===== config.mk =====
export PLATFORM = ihp-sg13g2
export DESIGN_NAME = video_pattern_gen
export DESIGN_NICKNAME = d
export VERILOG_FILES = /design/src/rtl/video_pattern_gen.sv
export SDC_FILE = /design/constraint.sdc
export NUM_CORES = 1
export LEC_CHECK = 0
export BUFFER_PORTS_ARGS = -buffer_cell sg13g2_buf_2
export CORE_UTILIZATION = 25
export DETAILED_ROUTE_END_ITERATION = 7
export GPL_TIMING_DRIVEN = 0
export MAX_ROUTING_LAYER = Metal4
export PLACE_DENSITY = 0.51
export SLEW_MARGIN = 20
export SYNTH_ARGS = -nofsm -noshare
export SYNTH_HDL_FRONTEND = slang
export SYNTH_SLANG_ARGS = --single-unit
export TNS_END_PERCENT = 20

===== constraint.sdc =====
create_clock -name p_in_clk -period 6.3 [get_ports p_in_clk]
set_input_delay 0.63 -clock p_in_clk [delete_from_list [all_inputs] [get_ports p_in_clk]]
set_output_delay 0.63 -clock p_in_clk [all_outputs]
set_load 0.005 [all_outputs]

===== src/rtl/video_pattern_gen.sv =====
//------------------------------------------------------------------------------
// Module      : video_pattern_gen
// Description : Raster test-pattern source (solid, ramp, pulse, checker) on an
//               AXI-Stream style pixel interface.
// Revision    : 1.0 - initial release
//------------------------------------------------------------------------------
`default_nettype none

module video_pattern_gen #(
  parameter int PIXEL_WIDTH = 8,
  parameter int CH_COUNT    = 1,
  parameter int DIM_WIDTH   = 12
) (
  input  logic                            p_in_clk,
  input  logic                            p_in_rst,
  input  logic                            p_in_start,
  input  logic                            p_in_cont,
  input  logic [1:0]                      p_in_mode,
  input  logic [DIM_WIDTH-1:0]            p_in_w,
  input  logic [DIM_WIDTH-1:0]            p_in_h,
  input  logic [DIM_WIDTH-1:0]            p_in_cx,
  input  logic [DIM_WIDTH-1:0]            p_in_cy,
  input  logic [PIXEL_WIDTH-1:0]          p_in_val,
  input  logic [3:0]                      p_in_blk,
  output logic [PIXEL_WIDTH*CH_COUNT-1:0] p_out_tdata,
  output logic                            p_out_tvalid,
  input  logic                            p_in_tready,
  output logic                            p_out_tuser,
  output logic                            p_out_tlast,
  output logic                            p_out_busy,
  output logic                            p_out_frame_done
);

  typedef enum logic [0:0] {
    S_IDLE = 1'b0,
    S_RUN  = 1'b1
  } state_t;

  localparam logic [PIXEL_WIDTH-1:0] C_FS     = {PIXEL_WIDTH{1'b1}};
  localparam logic [PIXEL_WIDTH+1:0] C_FS3    = {1'b0, C_FS, 1'b0} + {2'b00, C_FS};
  localparam logic [PIXEL_WIDTH+1:0] C_L1_EXT = C_FS3 >> 2;
  localparam logic [PIXEL_WIDTH+1:0] C_L2_EXT = C_FS3 >> 3;
  localparam logic [PIXEL_WIDTH-1:0] C_LVL1   = C_L1_EXT[PIXEL_WIDTH-1:0];
  localparam logic [PIXEL_WIDTH-1:0] C_LVL2   = C_L2_EXT[PIXEL_WIDTH-1:0];
  localparam logic [PIXEL_WIDTH-1:0] C_LVL3   = C_FS >> 3;

  state_t                 state_q, state_d;
  logic [DIM_WIDTH-1:0]   x_q, x_d, y_q, y_d;
  logic                   frame_done_q, frame_done_d;
  logic                   load_cfg;
  logic [1:0]             mode_q;
  logic [DIM_WIDTH-1:0]   w_q, h_q, cx_q, cy_q;
  logic [PIXEL_WIDTH-1:0] val_q;
  logic [3:0]             blk_q;

  logic                   cfg_ok, last_x, last_y;
  logic [DIM_WIDTH-1:0]   dx;
  logic [DIM_WIDTH-1:0]   cell_x, cell_y;
  logic [PIXEL_WIDTH-1:0] ramp_val, pix;

  assign cfg_ok = (p_in_w != '0) && (p_in_h != '0);
  assign last_x = (x_q == w_q - DIM_WIDTH'(1));
  assign last_y = (y_q == h_q - DIM_WIDTH'(1));

  always_comb begin
    state_d      = state_q;
    x_d          = x_q;
    y_d          = y_q;
    frame_done_d = 1'b0;
    load_cfg     = 1'b0;
    case (state_q)
      S_IDLE: begin
        if (p_in_start && cfg_ok) begin
          load_cfg = 1'b1;
          state_d  = S_RUN;
          x_d      = '0;
          y_d      = '0;
        end
      end
      S_RUN: begin
        if (p_in_tready) begin
          if (last_x) begin
            x_d = '0;
            if (last_y) begin
              y_d          = '0;
              frame_done_d = 1'b1;
              // Continuous mode re-latches config so the next frame starts seamlessly
              if (p_in_cont && cfg_ok) load_cfg = 1'b1;
              else                     state_d  = S_IDLE;
            end else begin
              y_d = y_q + DIM_WIDTH'(1);
            end
          end else begin
            x_d = x_q + DIM_WIDTH'(1);
          end
        end
      end
      default: state_d = S_IDLE;
    endcase
  end

  always_ff @(posedge p_in_clk) begin
    if (p_in_rst) begin
      state_q      <= S_IDLE;
      x_q          <= '0;
      y_q          <= '0;
      frame_done_q <= 1'b0;
      mode_q       <= '0;
      w_q          <= '0;
      h_q          <= '0;
      cx_q         <= '0;
      cy_q         <= '0;
      val_q        <= '0;
      blk_q        <= '0;
    end else begin
      state_q      <= state_d;
      x_q          <= x_d;
      y_q          <= y_d;
      frame_done_q <= frame_done_d;
      if (load_cfg) begin
        mode_q <= p_in_mode;
        w_q    <= p_in_w;
        h_q    <= p_in_h;
        cx_q   <= p_in_cx;
        cy_q   <= p_in_cy;
        val_q  <= p_in_val;
        blk_q  <= p_in_blk;
      end
    end
  end

  generate
    if (PIXEL_WIDTH <= DIM_WIDTH) begin : g_ramp_narrow
      assign ramp_val = x_q[PIXEL_WIDTH-1:0];
    end else begin : g_ramp_wide
      assign ramp_val = {{(PIXEL_WIDTH-DIM_WIDTH){1'b0}}, x_q};
    end
  endgenerate

  assign dx     = (x_q >= cx_q) ? (x_q - cx_q) : (cx_q - x_q);
  assign cell_x = x_q >> blk_q;
  assign cell_y = y_q >> blk_q;

  always_comb begin
    pix = '0;
    case (mode_q)
      2'd0: pix = val_q;
      2'd1: pix = ramp_val;
      2'd2: begin
        // An off-frame centre blanks the whole frame, not just the clipped tail
        if ((cx_q < w_q) && (cy_q < h_q) && (y_q == cy_q)) begin
          if      (dx == DIM_WIDTH'(0)) pix = C_FS;
          else if (dx == DIM_WIDTH'(1)) pix = C_LVL1;
          else if (dx == DIM_WIDTH'(2)) pix = C_LVL2;
          else if (dx == DIM_WIDTH'(3)) pix = C_LVL3;
        end
      end
      default: pix = (cell_x[0] ^ cell_y[0]) ? C_FS : '0;
    endcase
  end

  assign p_out_tvalid     = (state_q == S_RUN);
  assign p_out_busy       = (state_q == S_RUN);
  assign p_out_tuser      = p_out_tvalid && (x_q == '0) && (y_q == '0);
  assign p_out_tlast      = p_out_tvalid && last_x;
  assign p_out_tdata      = p_out_tvalid ? {CH_COUNT{pix}} : '0;
  assign p_out_frame_done = frame_done_q;

endmodule

`default_nettype wire


* Word level (Yosys, flattened, before mapping)
Cells that the tools add are included. Widths: inputs -> output; s select.
Storage, ports and cells: output and inout bits 13, register bits after elaboration 88
Cells by class: bitwise operators 4, muxes and demuxes 28, reduce and logical (&&, ||, !) cells 17, shift-type cells 2, magnitude comparators 3, $add $sub $neg 6, equality and inequality tests 11
Operators with widths (number):
- $mux 12 | 7
- $pmux 12 s2 | 2
- $mux 8 | 5
- $eq 12x12->1 | 3
- $logic_not 12->1 | 3
- $add 12x1->12 const B | 2
- $eq 12x2->1 const B | 2
- $lt 12x12->1 | 2
- $pmux 8 s3 | 1
- $reduce_bool 12->1 | 2
- $shr 12x4->1 | 2
- $sub 12x1->12 const B | 2
- $sub 12x12->12 | 2
- $eq 12x1->1 const B | 1
- $ge 12x12->1 | 1
- $mux 1 | 9
- $logic_and 1x1->1 | 8
- $mux 7 | 1
- $mux 5 | 1
- $ne 2x2->1 const B | 2
- $pmux 1 s2 | 2
- $reduce_or 4->1 | 1
- $not 1->1 | 3
- $reduce_and 3->1 | 1
- other kinds (6) | 6

* Logic depth before layout (Yosys ltp)
Gate-level depths: netlist of the first run.
word-level depth 10, mapped depth 14

* Worst setup path before layout of the first run
OpenSTA, ideal clock, no wires.
path type register to output, start register x_q[5], end output port p_out_tdata[5], path slack 3836 ps, data required time 5670 ps, cell stages (with the launch flop) 15, path buffers 4, data arrival time 1834 ps, cell sequence dfrbpq_1 > buf_16 > xor2_1 > nor4_2 > a221oi_1 > buf_2 > or2_1 > buf_2 > a21oi_1 > or3_1 > a221oi_1 > and4_1 > nand4_1 > buf_4 > o21ai_1
Between the ends: longest elaborated chain between the ends 8, elaborated cells on any way between the ends 14
Ends and longest elaborated chain:
- from (decl) | RTL line 48 | logic [DIM_WIDTH-1:0] x_q, x_d, y_q, y_d;
- from (signal assigned) | RTL line 105 | x_q <= '0;
- from (signal assigned) | RTL line 117 | x_q <= x_d;
- $sub 12x12->12 or $ge 12x12->1 (tied branches) | RTL line 140 | assign dx = (x_q >= cx_q) ? (x_q - cx_q) : (cx_q - x_q);
- $mux 12 | RTL line 140
- $eq 12x1->1 | RTL line 153 | else if (dx == DIM_WIDTH'(1)) pix = C_LVL1;
- $mux 8 | RTL line 153
- $mux 8 | RTL line 152 | if (dx == DIM_WIDTH'(0)) pix = C_FS;
- $mux 8 | RTL line 151 | if ((cx_q < w_q) && (cy_q < h_q) && (y_q == cy_q)) begin
- $pmux 8 s3 (*) | RTL line 146 | case (mode_q)
- $mux 8 (*) | RTL line 166 | assign p_out_tdata = p_out_tvalid ? {CH_COUNT{pix}} : '0;
- to (decl) | RTL line 25 | output logic [PIXEL_WIDTH*CH_COUNT-1:0] p_out_tdata,
Mark *: on every way between the ends. The rest lies on a longest branch, timed or not.

* Final worst setup path of the first run
start register x_q[3], end output port p_out_tdata[6]
Between the ends: longest elaborated chain between the ends 9, elaborated cells on any way between the ends 16
Ends and longest elaborated chain:
- $sub 12x12->12 or $ge 12x12->1 (tied branches) | RTL line 140
- $mux 12 | RTL line 140
- $eq 12x2->1 | RTL line 154 | else if (dx == DIM_WIDTH'(2)) pix = C_LVL2;
- $mux 7 | RTL line 154
- $mux 8 | RTL line 153
- $mux 8 | RTL line 152
- $mux 8 | RTL line 151
- $pmux 8 s3 (*) | RTL line 146
- $mux 8 (*) | RTL line 166
Marked as above.

==> results by group, run 1 <==
Route
  – Detail Route Antenna Nets: 0
  – WL Metal4: 1450 um
  – Via density per instance: 6.03
  – DR vias: 6596
  – Avg WL per Cell: 29.9 um
  – First DRT Iteration DRCs: 337
  – Metal2 WL: 18500 um
  – Remaining DRCs: 0
  – DR pass1 iterations: 4
  – Metal3 wire len: 12700 um
  – Routed wire length: 32700 um

Die
  – Starting density of the core: 0.255
  – Die Wd: 262 um
  – Ports: 80
  – Die Y: 262 um
  – # Taps: 0
  – Core ar.: 0.0504 mm2
  – Row count: 59
  – Area of the die: 0.0685 mm2

Final layout
  – # nets final: 1154
  – # fillers: 3398
  – Fraction of layout cells with a size suffix above 1: 0.129
  – Ant. Diodes: 0
  – P&R area growth vs syn: 18.8%

Timing
  – Slew @ Worst Pin: 0.421 ns
  – F_max: 0.282 GHz
  – Slew Limit Headroom: 0.832
  – Clk_skew: 0.00857 ns
  – Final hold violation count: 0
  – Worst hold slack: 0.388 ns
  – Max-fanout violation count: 1
  – Min cycle time layout: 3.54 ns
  – Max Slew Vio Count: 0
  – Period utilization: 0.562
  – Setup_tns: 0 ns
  – RSZ-0062 raised after global routing: false
  – Setup WS post-layout: 2.76 ns
  – Final setup violating endpoints: 0

Flow run
  – Max cap viols: 0

Yosys
  – Synth Area per Inst: 14.9 um2
  – Largest area contributor in the synthesized netlist: dfrbpq_1
  – Cells after Synth: 864
  – Yosys reg bits: 88
  – Sequential area share after synthesis: 0.336
  – Synthesized area: 0.0128 mm2
  – Distinct cells, synth: 36
  – Leading post-synthesis cells by cell area: dfrbpq_1 34%, mux2_1 11%, nor2b_1 7.3%
  – Synth top area share: 0.336
  – Ys Warns: 1

CTS
  – CTS H-tree depth: 4
  – CTS tree: built
  – Post-CTS resize count: 0
  – Post-CTS setup repair buffer count: 0
  – CTS buffer count: 17
  – CTS Hold Bufs: 0
  – CTS max path bufs: 2
  – Worst-Skew Late Latency: 0.30 ns
  – Clock transition at path regs: 0.03 ns
  – Clk sinks: 88
  – CTS Root Cell: buf_8

Setup path
  – Top fanout value on the critical path: 8
  – Reg2reg setup slack: 3.57 ns
  – Crit path DAT: 2.91 ns
  – Crit Reg-Reg Endpoint: w_q[10]$_SDFFE_PP0P_
  – Req. time, crit path: 5.67 ns
  – Launching point of the worst reg2reg path: h_q[0]$_SDFFE_PP0P_
  – Crit end category: primary output
  – Worst r2r path cells: 15
  – Crit Path Class: reg2out
  – Critical path startpoint category: flop

GRT
  – Global route overflow: 0
  – First-pass GRT wire length: 48300 um
  – Initial antenna violation count: 0
  – Largest net degree at the start of global routing: 17
  – GRT Total Usage: 0.0872
  – Vias in the first global route: 6648

Min path
  – HP Start: y_q[0]$_SDFFE_PP0P_
  – WHS Path Cells: 3
  – Endpoint of the worst hold path: y_q[1]$_SDFFE_PP0P_
  – Min-Delay Path Class: reg2reg

Place
  – DP Worst Slack: 3.10 ns
  – Final GP Congestion: 0.598
  – Post-DP HPWL: 26800 um
  – Port buffer count: 78

Run status
  – Failing checks: fanout limit
  – Status: complete, but fails checks

Power and ir drop
  – Seq pwr share: 0.486
  – Switch share: 0.204
  – Clock power share: 0.352
  – Sw power: 0.000336 W
  – Comb power frac: 0.162
  – P_leak: 2270 nW
  – Peak VDD IR: 2.30 mV
  – Cell Int Power: 0.00130 W
  – Power per cell area: 108 mW/mm2
  – Total power: 0.00164 W
cells in the final DEF (no fill, tap or decap), types with 9 or more instances in the layout:
| cell | n |
|---|---|
| nor2b_1 | 103 |
| buf_2 | 98 |
| dfrbpq_1 | 88 |
| tiehi | 88 |
| buf_1 | 87 |
| mux2_1 | 79 |
| nor2_1 | 51 |
| xor2_1 | 49 |
| a21oi_1 | 49 |
| o21ai_1 | 42 |
| nand2b_1 | 37 |
| nand2_1 | 37 |
| inv_1 | 35 |
| xnor2_1 | 28 |
| nor4_1 | 26 |
| nor3_1 | 25 |
| nand4_1 | 20 |
| nand3_1 | 19 |
| buf_16 | 17 |
| a221oi_1 | 16 |
| and2_1 | 15 |
| a21o_1 | 12 |
| a22oi_1 | 12 |
| buf_8 | 11 |
| or2_1 | 9 |
stage by stage:
| step | instance area, um2 | util | cells |
|---|---|---|---|
| finish | 15300 | 0.303 | 1093 |
| global route | 15300 | 0.303 | 1093 |
| CTS | 15300 | 0.303 | 1093 |
| detailed placement | 14500 | 0.287 | 1068 |
| global placement | 14200 | 0.281 | 1029 |
| floorplan | 13500 | - | 951 |
critical path: stages, from the launching register on:
cell	delay, ns
dfrbpq_1	0.18
buf_4	0.10
buf_1	0.22
nor2b_1	0.19
o21ai_1	0.16
a221oi_1	0.15
buf_2	0.15
or2_1	0.09
buf_2	0.09
nand3_1	0.19
a22oi_1	0.17
xor2_1	0.12
nor4_2	0.15
nand4_1	0.19
buf_4	0.15
o21ai_1	0.17
buf_2	0.13
cell type report:
cell class / instances / area (um2) / area share
multi-input combinational: 661 / 7460 / 0.489
sequential: 88 / 4310 / 0.283
timing repair buffer: 117 / 991 / 0.0649
buffer: 86 / 913 / 0.0598
clock buffer: 17 / 749 / 0.0491
tie: 88 / 639 / 0.0419
inverter: 28 / 154 / 0.0101
clock inverter: 8 / 43.5 / 0.00285
kinds of logic after synthesis:
| kind of cell | Yosys count | share of synthesized area |
|---|---|---|
| buffers and inverters | 114 | 0.0831 |
| AND/OR/NAND/NOR | 369 | 0.266 |
| other | 1 | 0.000565 |
| multiplexers | 82 | 0.121 |
| XOR/XNOR | 77 | 0.0870 |
| flip-flops | 88 | 0.336 |
| AO/OA/AOI/OAI | 133 | 0.107 |
state kept, by name (all words and copies together) (netlist names), 4 cells and up:
| name | cells |
|---|---|
| blk_q | 4 |
| val_q | 8 |
| y_q | 12 |
| cx_q | 12 |
| w_q | 12 |
| h_q | 12 |
| x_q | 12 |
| cy_q | 12 |
metal layers:
| layer | global-route usage | part of all wire |
|---|---|---|
| Metal4 | 0.00712 | 0.044 |
| Metal2 | 0.163 | 0.57 |
| Metal3 | 0.0903 | 0.39 |
| Metal5 | - | 0 |
synthesized netlist by cell type, drive strengths merged:
| cell type | number |
|---|---|
| and4 | 5 |
| o21ai | 42 |
| nand2b | 37 |
| a21o | 12 |
| or4 | 4 |
| or3 | 3 |
| mux2 | 79 |
| xnor2 | 28 |
| buf | 86 |
| xor2 | 49 |
| nand3 | 19 |
| a221oi | 16 |
| nand2 | 37 |
| mux4 | 3 |
| nor2 | 52 |
| nor3 | 25 |
| nor2b | 103 |
| or2 | 9 |
| tiehi | 1 |
| nor4 | 30 |
| nand4 | 20 |
| and2 | 15 |
| a22oi | 12 |
| nand3b | 7 |
| and3 | 3 |
| a21oi | 51 |
| dfrbpq | 88 |
| inv | 28 |
how the worst max path moves through the flow:
stage                           startpoint              to  slack (ns)  cells after the start
floorplan              x_q[5]$_SDFFE_PP0P_  p_out_tdata[5]        3.84                     14
detailed placement     x_q[3]$_SDFFE_PP0P_  p_out_tdata[6]        3.10                     16
global route           x_q[3]$_SDFFE_PP0P_  p_out_tdata[6]        2.51                     16
global placement    mode_q[1]$_SDFFE_PP0P_  p_out_tdata[6]        3.20                     13
CTS                    x_q[3]$_SDFFE_PP0P_  p_out_tdata[6]        2.75                     16
finish                 x_q[3]$_SDFFE_PP0P_  p_out_tdata[6]        2.76                     16
power by group through the flow:
stage          logic (W)  clock network (W)  registers [W]
2_1_floorplan   0.000196                  0       0.000800
3_3_place_gp    0.000256                  0       0.000805
3_5_place_dp    0.000263                  0       0.000805
4_1_cts         0.000265           0.000592       0.000798
5_1_grt         0.000291           0.000615       0.000800
6_report        0.000266           0.000579       0.000798
No activity file was read; power rests on OpenSTA's default activity.
==> run 2: changes to the inputs <==
--- a/config.mk
+++ b/config.mk
@@ -5,6 +5,7 @@
 export SDC_FILE = /design/constraint.sdc
 export NUM_CORES = 1
 export LEC_CHECK = 0
+export ABC_AREA = 1
 export BUFFER_PORTS_ARGS = -buffer_cell sg13g2_buf_2
 export CORE_UTILIZATION = 25
 export DETAILED_ROUTE_END_ITERATION = 7
==> constraint.sdc (replaced) <==
create_clock -name p_in_clk -period 3.3 [get_ports p_in_clk]
set_input_delay 0.33 -clock p_in_clk [delete_from_list [all_inputs] [get_ports p_in_clk]]
set_output_delay 0.33 -clock p_in_clk [all_outputs]
set_load 0.005 [all_outputs]
==> run 2 against run 1 <==
The flow still finishes with violations (fanout limit). Flip-flop and latch count stayed put. Largest cell class unchanged. Combinational power rose by 110%. Global-route usage up 0.95 points. First-iteration DRC count increased by 18%. Cell area is 2.0% higher. Via count rose by 10%. Clock skew increased by 0.0075 ns. Cell count up 17%. Non-clock buffer count shrank 19. Largest power group unchanged.
==> results by group, run 2 <==
Run status
  – Status: complete, but fails checks
  – Failing checks: fanout limit

Route
  – Metal2 WL: 18400 um (-0.81%)
  – DR vias: 7277 (+10%)
  – Metal3 wire len: 15900 um (+26%)
  – First DRT Iteration DRCs: 398 (+18%)
  – Avg WL per Cell: 28.3 um (-5.4%)
  – Top Layer Used: Metal4
  – Detail Route Antenna Nets: 0 (unchanged)
  – Via density per instance: 5.67 (-6.0%)
  – DR pass1 iterations: 5 (+1)
  – WL Metal4: 1930 um (+33%)
  – Remaining DRCs: 0 (unchanged)
  – Routed wire length: 36300 um (+11%)

Setup path
  – CP delay by family, top: simple AND/OR/NAND/NOR gates
  – Reg2reg setup slack: 0.51 ns (-3.06 ns)
  – CP dominant cell by count: nand2_1
  – Req. time, crit path: 2.97 ns (-2.70 ns)
  – Critical path cell sequence: buf_4 -> inv_2 -> nand2_1 -> a21oi_1 -> inv_1 -> nand3_1 -> nand3_1 -> nand2_2 -> buf_8 -> buf_2 -> nand2_2 -> buf_8 -> buf_2 -> nand2b_1 -> nand2_1 -> nand2_1 -> nand2_1 -> nand2_1 -> nand2_1 -> nor2_2 -> nand3_1 -> buf_4 -> a21oi_1 -> buf_2
  – Crit Reg-Reg Endpoint: w_q[10]$_SDFFE_PP0P_
  – Launching point of the worst reg2reg path: w_q[1]$_SDFFE_PP0P_
  – Worst r2r path cells: 18 (+3)
  – Crit path max-delay cell type: dfrbpq_1
  – Top fanout value on the critical path: 8 (unchanged)
  – Crit-path max cell delay: 0.17 ns (-0.05 ns)
  – Critical path startpoint category: flop
  – WP buf/inv: 9 (+3)
  – Crit path DAT: 2.77 ns (-0.14 ns)
  – Crit Path Class: reg2out
  – Crit end category: primary output

GRT
  – Largest net degree at the start of global routing: 17 (unchanged)
  – Initial antenna violation count: 0 (unchanged)
  – Vias in the first global route: 7463 (+12%)
  – GRT Total Usage: 0.0967 (+0.00950)
  – First-pass GRT wire length: 53500 um (+11%)
  – Global route overflow: 0 (unchanged)

Yosys
  – Yosys reg bits: 88 (unchanged)
  – Synthesized area: 0.0131 mm2 (+1.7%)
  – Largest area contributor in the synthesized netlist: dfrbpq_1
  – Synth top area share: 0.330 (-0.00555)
  – Synth Flop Type: dfrbpq_1
  – Top post-synthesis cells by count: 200 x nand2_1, 148 x nor2_1, 109 x inv_1
  – Ys Warns: 1 (unchanged)
  – Sequential area share after synthesis: 0.330 (-0.00555)
  – Cells after Synth: 1051 (+22%)
  – Leading post-synthesis cells by cell area: dfrbpq_1 33%, nand2_1 11%, nor2_1 8.2%
  – Distinct cells, synth: 34 (-5.6%)
  – Top-count cell post-synth: nand2_1
  – Synth Area per Inst: 12.4 um2 (-16%)

Place
  – Post-DP HPWL: 30600 um (+14%)
  – Port buffer count: 78 (unchanged)
  – Placed insts: 1254 (+17%)
  – Final GP Congestion: 0.632 (+5.6%)
  – Post-placement cell area: 0.0147 mm2 (+1.4%)

Final layout
  – Ant. Diodes: 0 (unchanged)
  – P&R area growth vs syn: 19.1%
  – Non-filler instance count after layout: 1283 (+17%)
  – Commonest non-fill, non-tap cells in the layout: 198 x nand2_1, 146 x nor2_1, 115 x inv_1
  – Most common cell after layout, fill and taps aside: nand2_1
  – Final Cell Area: 0.0156 mm2 (+2.0%)
  – Sequential cell area: 0.00431 mm2 (unchanged)
  – # fillers: 3623 (+6.6%)
  – Area of the multi-input gates: 0.00723 mm2 (-3.0%)
  – Fraction of layout cells with a size suffix above 1: 0.173 (+0.0440)
  – # nets final: 1344 (+16%)

Timing
  – Max-fanout violation count: 1 (unchanged)
  – Final hold violation count: 0 (unchanged)
  – Min cycle time layout: 3.10 ns
  – Final setup violating endpoints: 0 (unchanged)
  – Period utilization: 0.941
  – Slew Limit Headroom: 0.832 (about the same)
  – Max Slew Vio Count: 0 (unchanged)
  – F_max: 0.322 GHz
  – Clk_skew: 0.0161 ns (+0.00753 ns)
  – Slew @ Worst Pin: 0.422 ns (+0.000854 ns)

Power and ir drop
  – Peak VDD IR: 5.55 mV (+140%)
  – P_leak: 2310 nW (+1.9%)
  – Power per cell area: 207 mW/mm2 (+93%)

CTS
  – CTS Root Cell: buf_8
  – Clk sinks: 88 (unchanged)
  – CTS buffer count: 17 (unchanged)
  – CTS H-tree depth: 4 (unchanged)
  – CTS max path bufs: 2 (unchanged)
  – Clock transition at path regs: 0.03 ns (about the same)
  – CTS tree: built
  – Worst-Skew Late Latency: 0.31 ns (about the same)

Min path
  – HP Start: p_in_val[4]
  – WHS Path Cells: 3 (unchanged)
  – Endpoint of the worst hold path: val_q[4]$_SDFFE_PP0P_
  – Min-Delay Path Class: in2reg

Die
  – Starting density of the core: 0.252 (-0.00218)
  – Area of the die: 0.0694 mm2 (+1.5%)
  – Row count: 60 (+1.7%)
  – Core ar.: 0.0517 mm2 (+2.6%)
  – Ports: 80 (unchanged)
  – Die Y: 264 um (+0.73%)
  – Die Wd: 264 um (+0.73%)
  – # Taps: 0 (unchanged)

Flow run
  – Max cap viols: 0 (unchanged)
==> run 2: cell count changes after synthesis, sizes merged, moves of 18 or more <==
cell	previous run	this run
nand2	37	207
inv	28	113
mux2	79	0
xor2	49	8
nand2b	37	12
nand3	19	93
nor4	30	12
nor2b	103	6
buf	86	64
xnor2	28	54
nor2	52	217
==> run 2: cells by family after synthesis <==
family / after synthesis / synth area share
AO/OA/AOI/OAI: 122 / 0.0931
AND/OR/NAND/NOR: 601 / 0.389
other: 1 / 0.000556
XOR/XNOR: 62 / 0.0689
flip-flops: 88 / 0.330
buffers and inverters: 177 / 0.118
==> run 2: layer usage <==
layer / up-vias / track usage
Metal5: - / -
Metal4: 0 / 0.00535
Metal3: 180 / 0.113
Metal2: 3282 / 0.167
Metal1: 3815 / -
==> run 2: how the worst max path moves through the flow <==
stage / start / to / slack, ns / cells after the start
after floorplan: x_q[4]$_SDFFE_PP0P_ / p_out_tdata[0] / 1.30 / 19
after global placement: x_q[0]$_SDFFE_PP0P_ / p_out_tdata[3] / 0.56 / 20
after detailed placement: x_q[3]$_SDFFE_PP0P_ / p_out_tdata[4] / -0.05 / 23
after CTS: x_q[6]$_SDFFE_PP0P_ / p_out_tdata[4] / 0.003 / 23
after global routing: x_q[0]$_SDFFE_PP0P_ / p_out_tdata[1] / -0.005 / 24
final: x_q[0]$_SDFFE_PP0P_ / p_out_tdata[1] / 0.20 / 24
==> run 2: tightest hold or removal path, stage by stage <==
cell and delay [ns]:
buf_2 0.06, nor2_2 0.05, nor2_1 0.03
==> run 2: where the power goes <==
part	total [W]	switching (W)	internal (W)
logic	0.000567	0.000335	0.000232
registers	0.00156	0.0000374	0.00152
clock network	0.00110	0.000365	0.000733
==> run 2: layout make-up <==
cell class                      instances  share of cell area
Sequential cell                        88               0.277
Clock buffer                           17              0.0482
Tie cell                               88              0.0411
Timing Repair Buffer                  120              0.0663
Buffer                                 64              0.0590
Multi-Input combinational cell        785               0.465
Clock inverter                          8             0.00280
Inverter                              113              0.0405
==> run 2: metrics by stage <==
step           total power, W  hold WS (ns)  setup WS, ns  TNS [ns]  utilization
6_report              0.00323         0.198         0.195         0        0.301
5_1_grt               0.00336         0.136      -0.00459  -0.00459        0.301
4_1_cts               0.00324         0.167       0.00338         0        0.300
3_5_place_dp          0.00213         0.342       -0.0534    -0.221        0.284
3_3_place_gp          0.00211         0.342         0.561         0        0.278
2_1_floorplan         0.00195         0.312          1.30         0            -
==> run 2: repair_timing <==
item	CTS	global route
setup endpoints to repair	8	8
setup buffers	2	2
hold buffers	0	0
endpoints found under the hold margin	0	0
pin swaps	2	2
resized for setup	7	10
cloned	0	0
==> run 3: changes to the inputs <==
==> constraint.sdc (replaced) <==
create_clock -name p_in_clk -period 3.3 [get_ports p_in_clk]
set_input_delay 0.33 -clock p_in_clk [delete_from_list [all_inputs] [get_ports p_in_clk]]
set_output_delay 0.33 -clock p_in_clk [all_outputs]
set_load 0.02 [all_outputs]
==> run 3 against run 2 <==
The flow still finishes with violations (fanout limit). Setup slack worse by 0.028 ns. Critical path depth is 1 lower. Power increased by 0.24%. Clock skew up 0.00097 ns. Highest routed layer unchanged. Sequential power hardly changed. Worst hold slack hardly changed. Flip-flop and latch count unchanged. Register-to-register slack worse by 0.02 ns. Global-route usage about the same. Cell count up 0.39%.
==> results by group, run 3 (same netlist as run 2, synthesis figures left out) <==
Run status
  – Status: complete, but fails checks
  – Failing checks: fanout limit

Power and ir drop
  – Total power: 0.00323 W (+0.24%)
  – P_leak: 2310 nW (-0.12%)
  – Peak VDD IR: 5.53 mV (-0.31%)
  – Power per cell area: 207 mW/mm2 (about the same)

Final layout
  – Fraction of layout cells with a size suffix above 1: 0.173 (about the same)
  – # nets final: 1349 (+0.37%)
  – Most common cell after layout, fill and taps aside: nand2_1
  – Final Cell Area: 0.0156 mm2 (+0.27%)
  – # fillers: 3624 (+0.028%)
  – P&R area growth vs syn: 19.4%
  – Ant. Diodes: 0 (unchanged)
  – Commonest non-fill, non-tap cells in the layout: 198 x nand2_1, 146 x nor2_1, 115 x inv_1

Die
  – Area of the die: 0.0694 mm2 (unchanged)
  – Core ar.: 0.0517 mm2 (unchanged)
  – # Taps: 0 (unchanged)
  – Die Y: 264 um (unchanged)
  – Starting density of the core: 0.252 (unchanged)
  – Ports: 80 (unchanged)
  – Row count: 60 (unchanged)
  – Die Wd: 264 um (unchanged)

Timing
  – Final hold violation count: 0 (unchanged)
  – Worst hold slack: 0.198 ns (+0.000108 ns)
  – Final setup violating endpoints: 0 (unchanged)
  – Setup WS post-layout: 0.168 ns (-0.0276 ns)
  – Slew @ Worst Pin: 0.456 ns (+0.0343 ns)
  – Setup_tns: 0 ns (unchanged)
  – Min cycle time layout: 3.13 ns (+0.0276 ns)
  – Period utilization: 0.949 (+0.00835)
  – Max Slew Vio Count: 0 (unchanged)
  – Clk_skew: 0.0171 ns (+0.000972 ns)
  – Slew Limit Headroom: 0.818 (-0.0137)
  – Max-fanout violation count: 1 (unchanged)
  – F_max: 0.319 GHz (-0.88%)

CTS
  – CTS Root Cell: buf_8
  – CTS tree: built
  – Clk sinks: 88 (unchanged)
  – CTS Hold Bufs: 0 (unchanged)
  – Worst-Skew Late Latency: 0.31 ns (about the same)
  – Clock transition at path regs: 0.03 ns (about the same)
  – CTS max path bufs: 2 (unchanged)
  – CTS buffer count: 17 (unchanged)
  – CTS H-tree depth: 4 (unchanged)

Route
  – Avg WL per Cell: 28.2 um (about the same)
  – Metal3 wire len: 16000 um (+0.19%)
  – Routed wire length: 36400 um (+0.29%)
  – First DRT Iteration DRCs: 416 (+4.5%)
  – Detail Route Antenna Nets: 0 (unchanged)
  – DR vias: 7300 (+0.32%)
  – DR pass1 iterations: 5 (unchanged)
  – Metal2 WL: 18600 um (+1.4%)
  – WL Metal4: 1760 um (-9.2%)
  – Remaining DRCs: 0 (unchanged)
  – Via density per instance: 5.67 (about the same)

Flow run
  – Max cap viols: 0 (unchanged)

Place
  – Post-DP HPWL: 30600 um (unchanged)
  – DP Worst Slack: -0.0777 ns (-0.0243 ns)
  – Final GP Congestion: 0.632 (unchanged)
  – Post-placement cell area: 0.0147 mm2 (unchanged)
  – Port buffer count: 78 (unchanged)

GRT
  – Largest net degree at the start of global routing: 17 (unchanged)
  – GRT Total Usage: 0.0968 (+0.000114)
  – Global route overflow: 0 (unchanged)
  – First-pass GRT wire length: 53600 um (about the same)
  – Initial antenna violation count: 0 (unchanged)
  – Vias in the first global route: 7470 (+0.094%)

Setup path
  – CP dominant cell by count: nand2_1
  – Req. time, crit path: 2.97 ns (about the same)
  – Top fanout value on the critical path: 8 (unchanged)
  – Critical path cell sequence: inv_1 -> nor2_1 -> nor2_1 -> nand2_2 -> nor2_2 -> nand3_1 -> nand3_1 -> nand2_2 -> buf_8 -> buf_2 -> nand2_2 -> buf_8 -> buf_2 -> nand2_1 -> nand2_1 -> nand2_1 -> nand2_1 -> nand2_1 -> nor3_2 -> nand3_1 -> buf_4 -> a21oi_1 -> buf_2
  – Crit path max-delay cell type: dfrbpq_1
  – Crit Path Class: reg2out
  – Crit path DAT: 2.80 ns (+0.03 ns)
  – Critical path startpoint category: flop
  – Crit-path max cell delay: 0.18 ns (about the same)
  – Crit end category: primary output
  – WP buf/inv: 7 (-2)
  – CP delay by family, top: simple AND/OR/NAND/NOR gates

Min path
  – Min-Delay Path Class: in2reg
==> run 3: where the power goes <==
part	switching, W	internal (W)	total (W)
logic	0.000340	0.000235	0.000575
clock network	0.000365	0.000733	0.00110
registers	0.0000377	0.00152	0.00156
==> run 3: final timing paths <==
path | startpoint | slack [ns] | cells past startpoint | end
worst max register to register | h_q[1]$_SDFFE_PP0P_ | 0.49 | 19 | w_q[10]$_SDFFE_PP0P_
worst max-delay path | cx_q[9]$_SDFFE_PP0P_ | 0.17 | 23 | p_out_tdata[1]
worst min-delay path | p_in_cy[1] | 0.20 | 3 | cy_q[1]$_SDFFE_PP0P_
worst min register to register | x_q[6]$_SDFFE_PP0P_ | 0.35 | 3 | x_q[6]$_SDFFE_PP0P_
==> run 3: layout make-up <==
| type | instances | area, um2 | share of cell area |
|---|---|---|---|
| multi-input cells | 785 | 7240 | 0.464 |
| flip-flops and latches | 88 | 4310 | 0.276 |
| tie cells | 88 | 639 | 0.0410 |
| plain buffers | 64 | 918 | 0.0589 |
| clock buffers | 17 | 749 | 0.0481 |
| clock inverters | 8 | 43.5 | 0.00279 |
| repair buffers | 125 | 1070 | 0.0684 |
| inverters | 113 | 630 | 0.0404 |
==> run 3: tightest hold or removal path: cells and delay by family <==
| family | cells | cell delay, ns |
|---|---|---|
| AND/OR/NAND/NOR | 2 | 0.08 |
| buffers and inverters | 1 | 0.06 |
==> run 3: metal layers <==
metal,share of wire,global-route usage
Metal5,0,-
Metal4,0.048,0.00535
Metal3,0.44,0.113
Metal2,0.51,0.168
==> run 3: per-stage QoR <==
stage | utilization | cells
after floorplan | - | 1138
after global placement | 0.278 | 1216
after detailed placement | 0.284 | 1254
after CTS | 0.300 | 1282
after global routing | 0.302 | 1288
final | 0.302 | 1288
==> run 3: repair_timing <==
action	CTS	global route
gates resized for setup	7	11
pin swaps	2	4
endpoints found under the setup margin	8	8
setup buffers	3	6
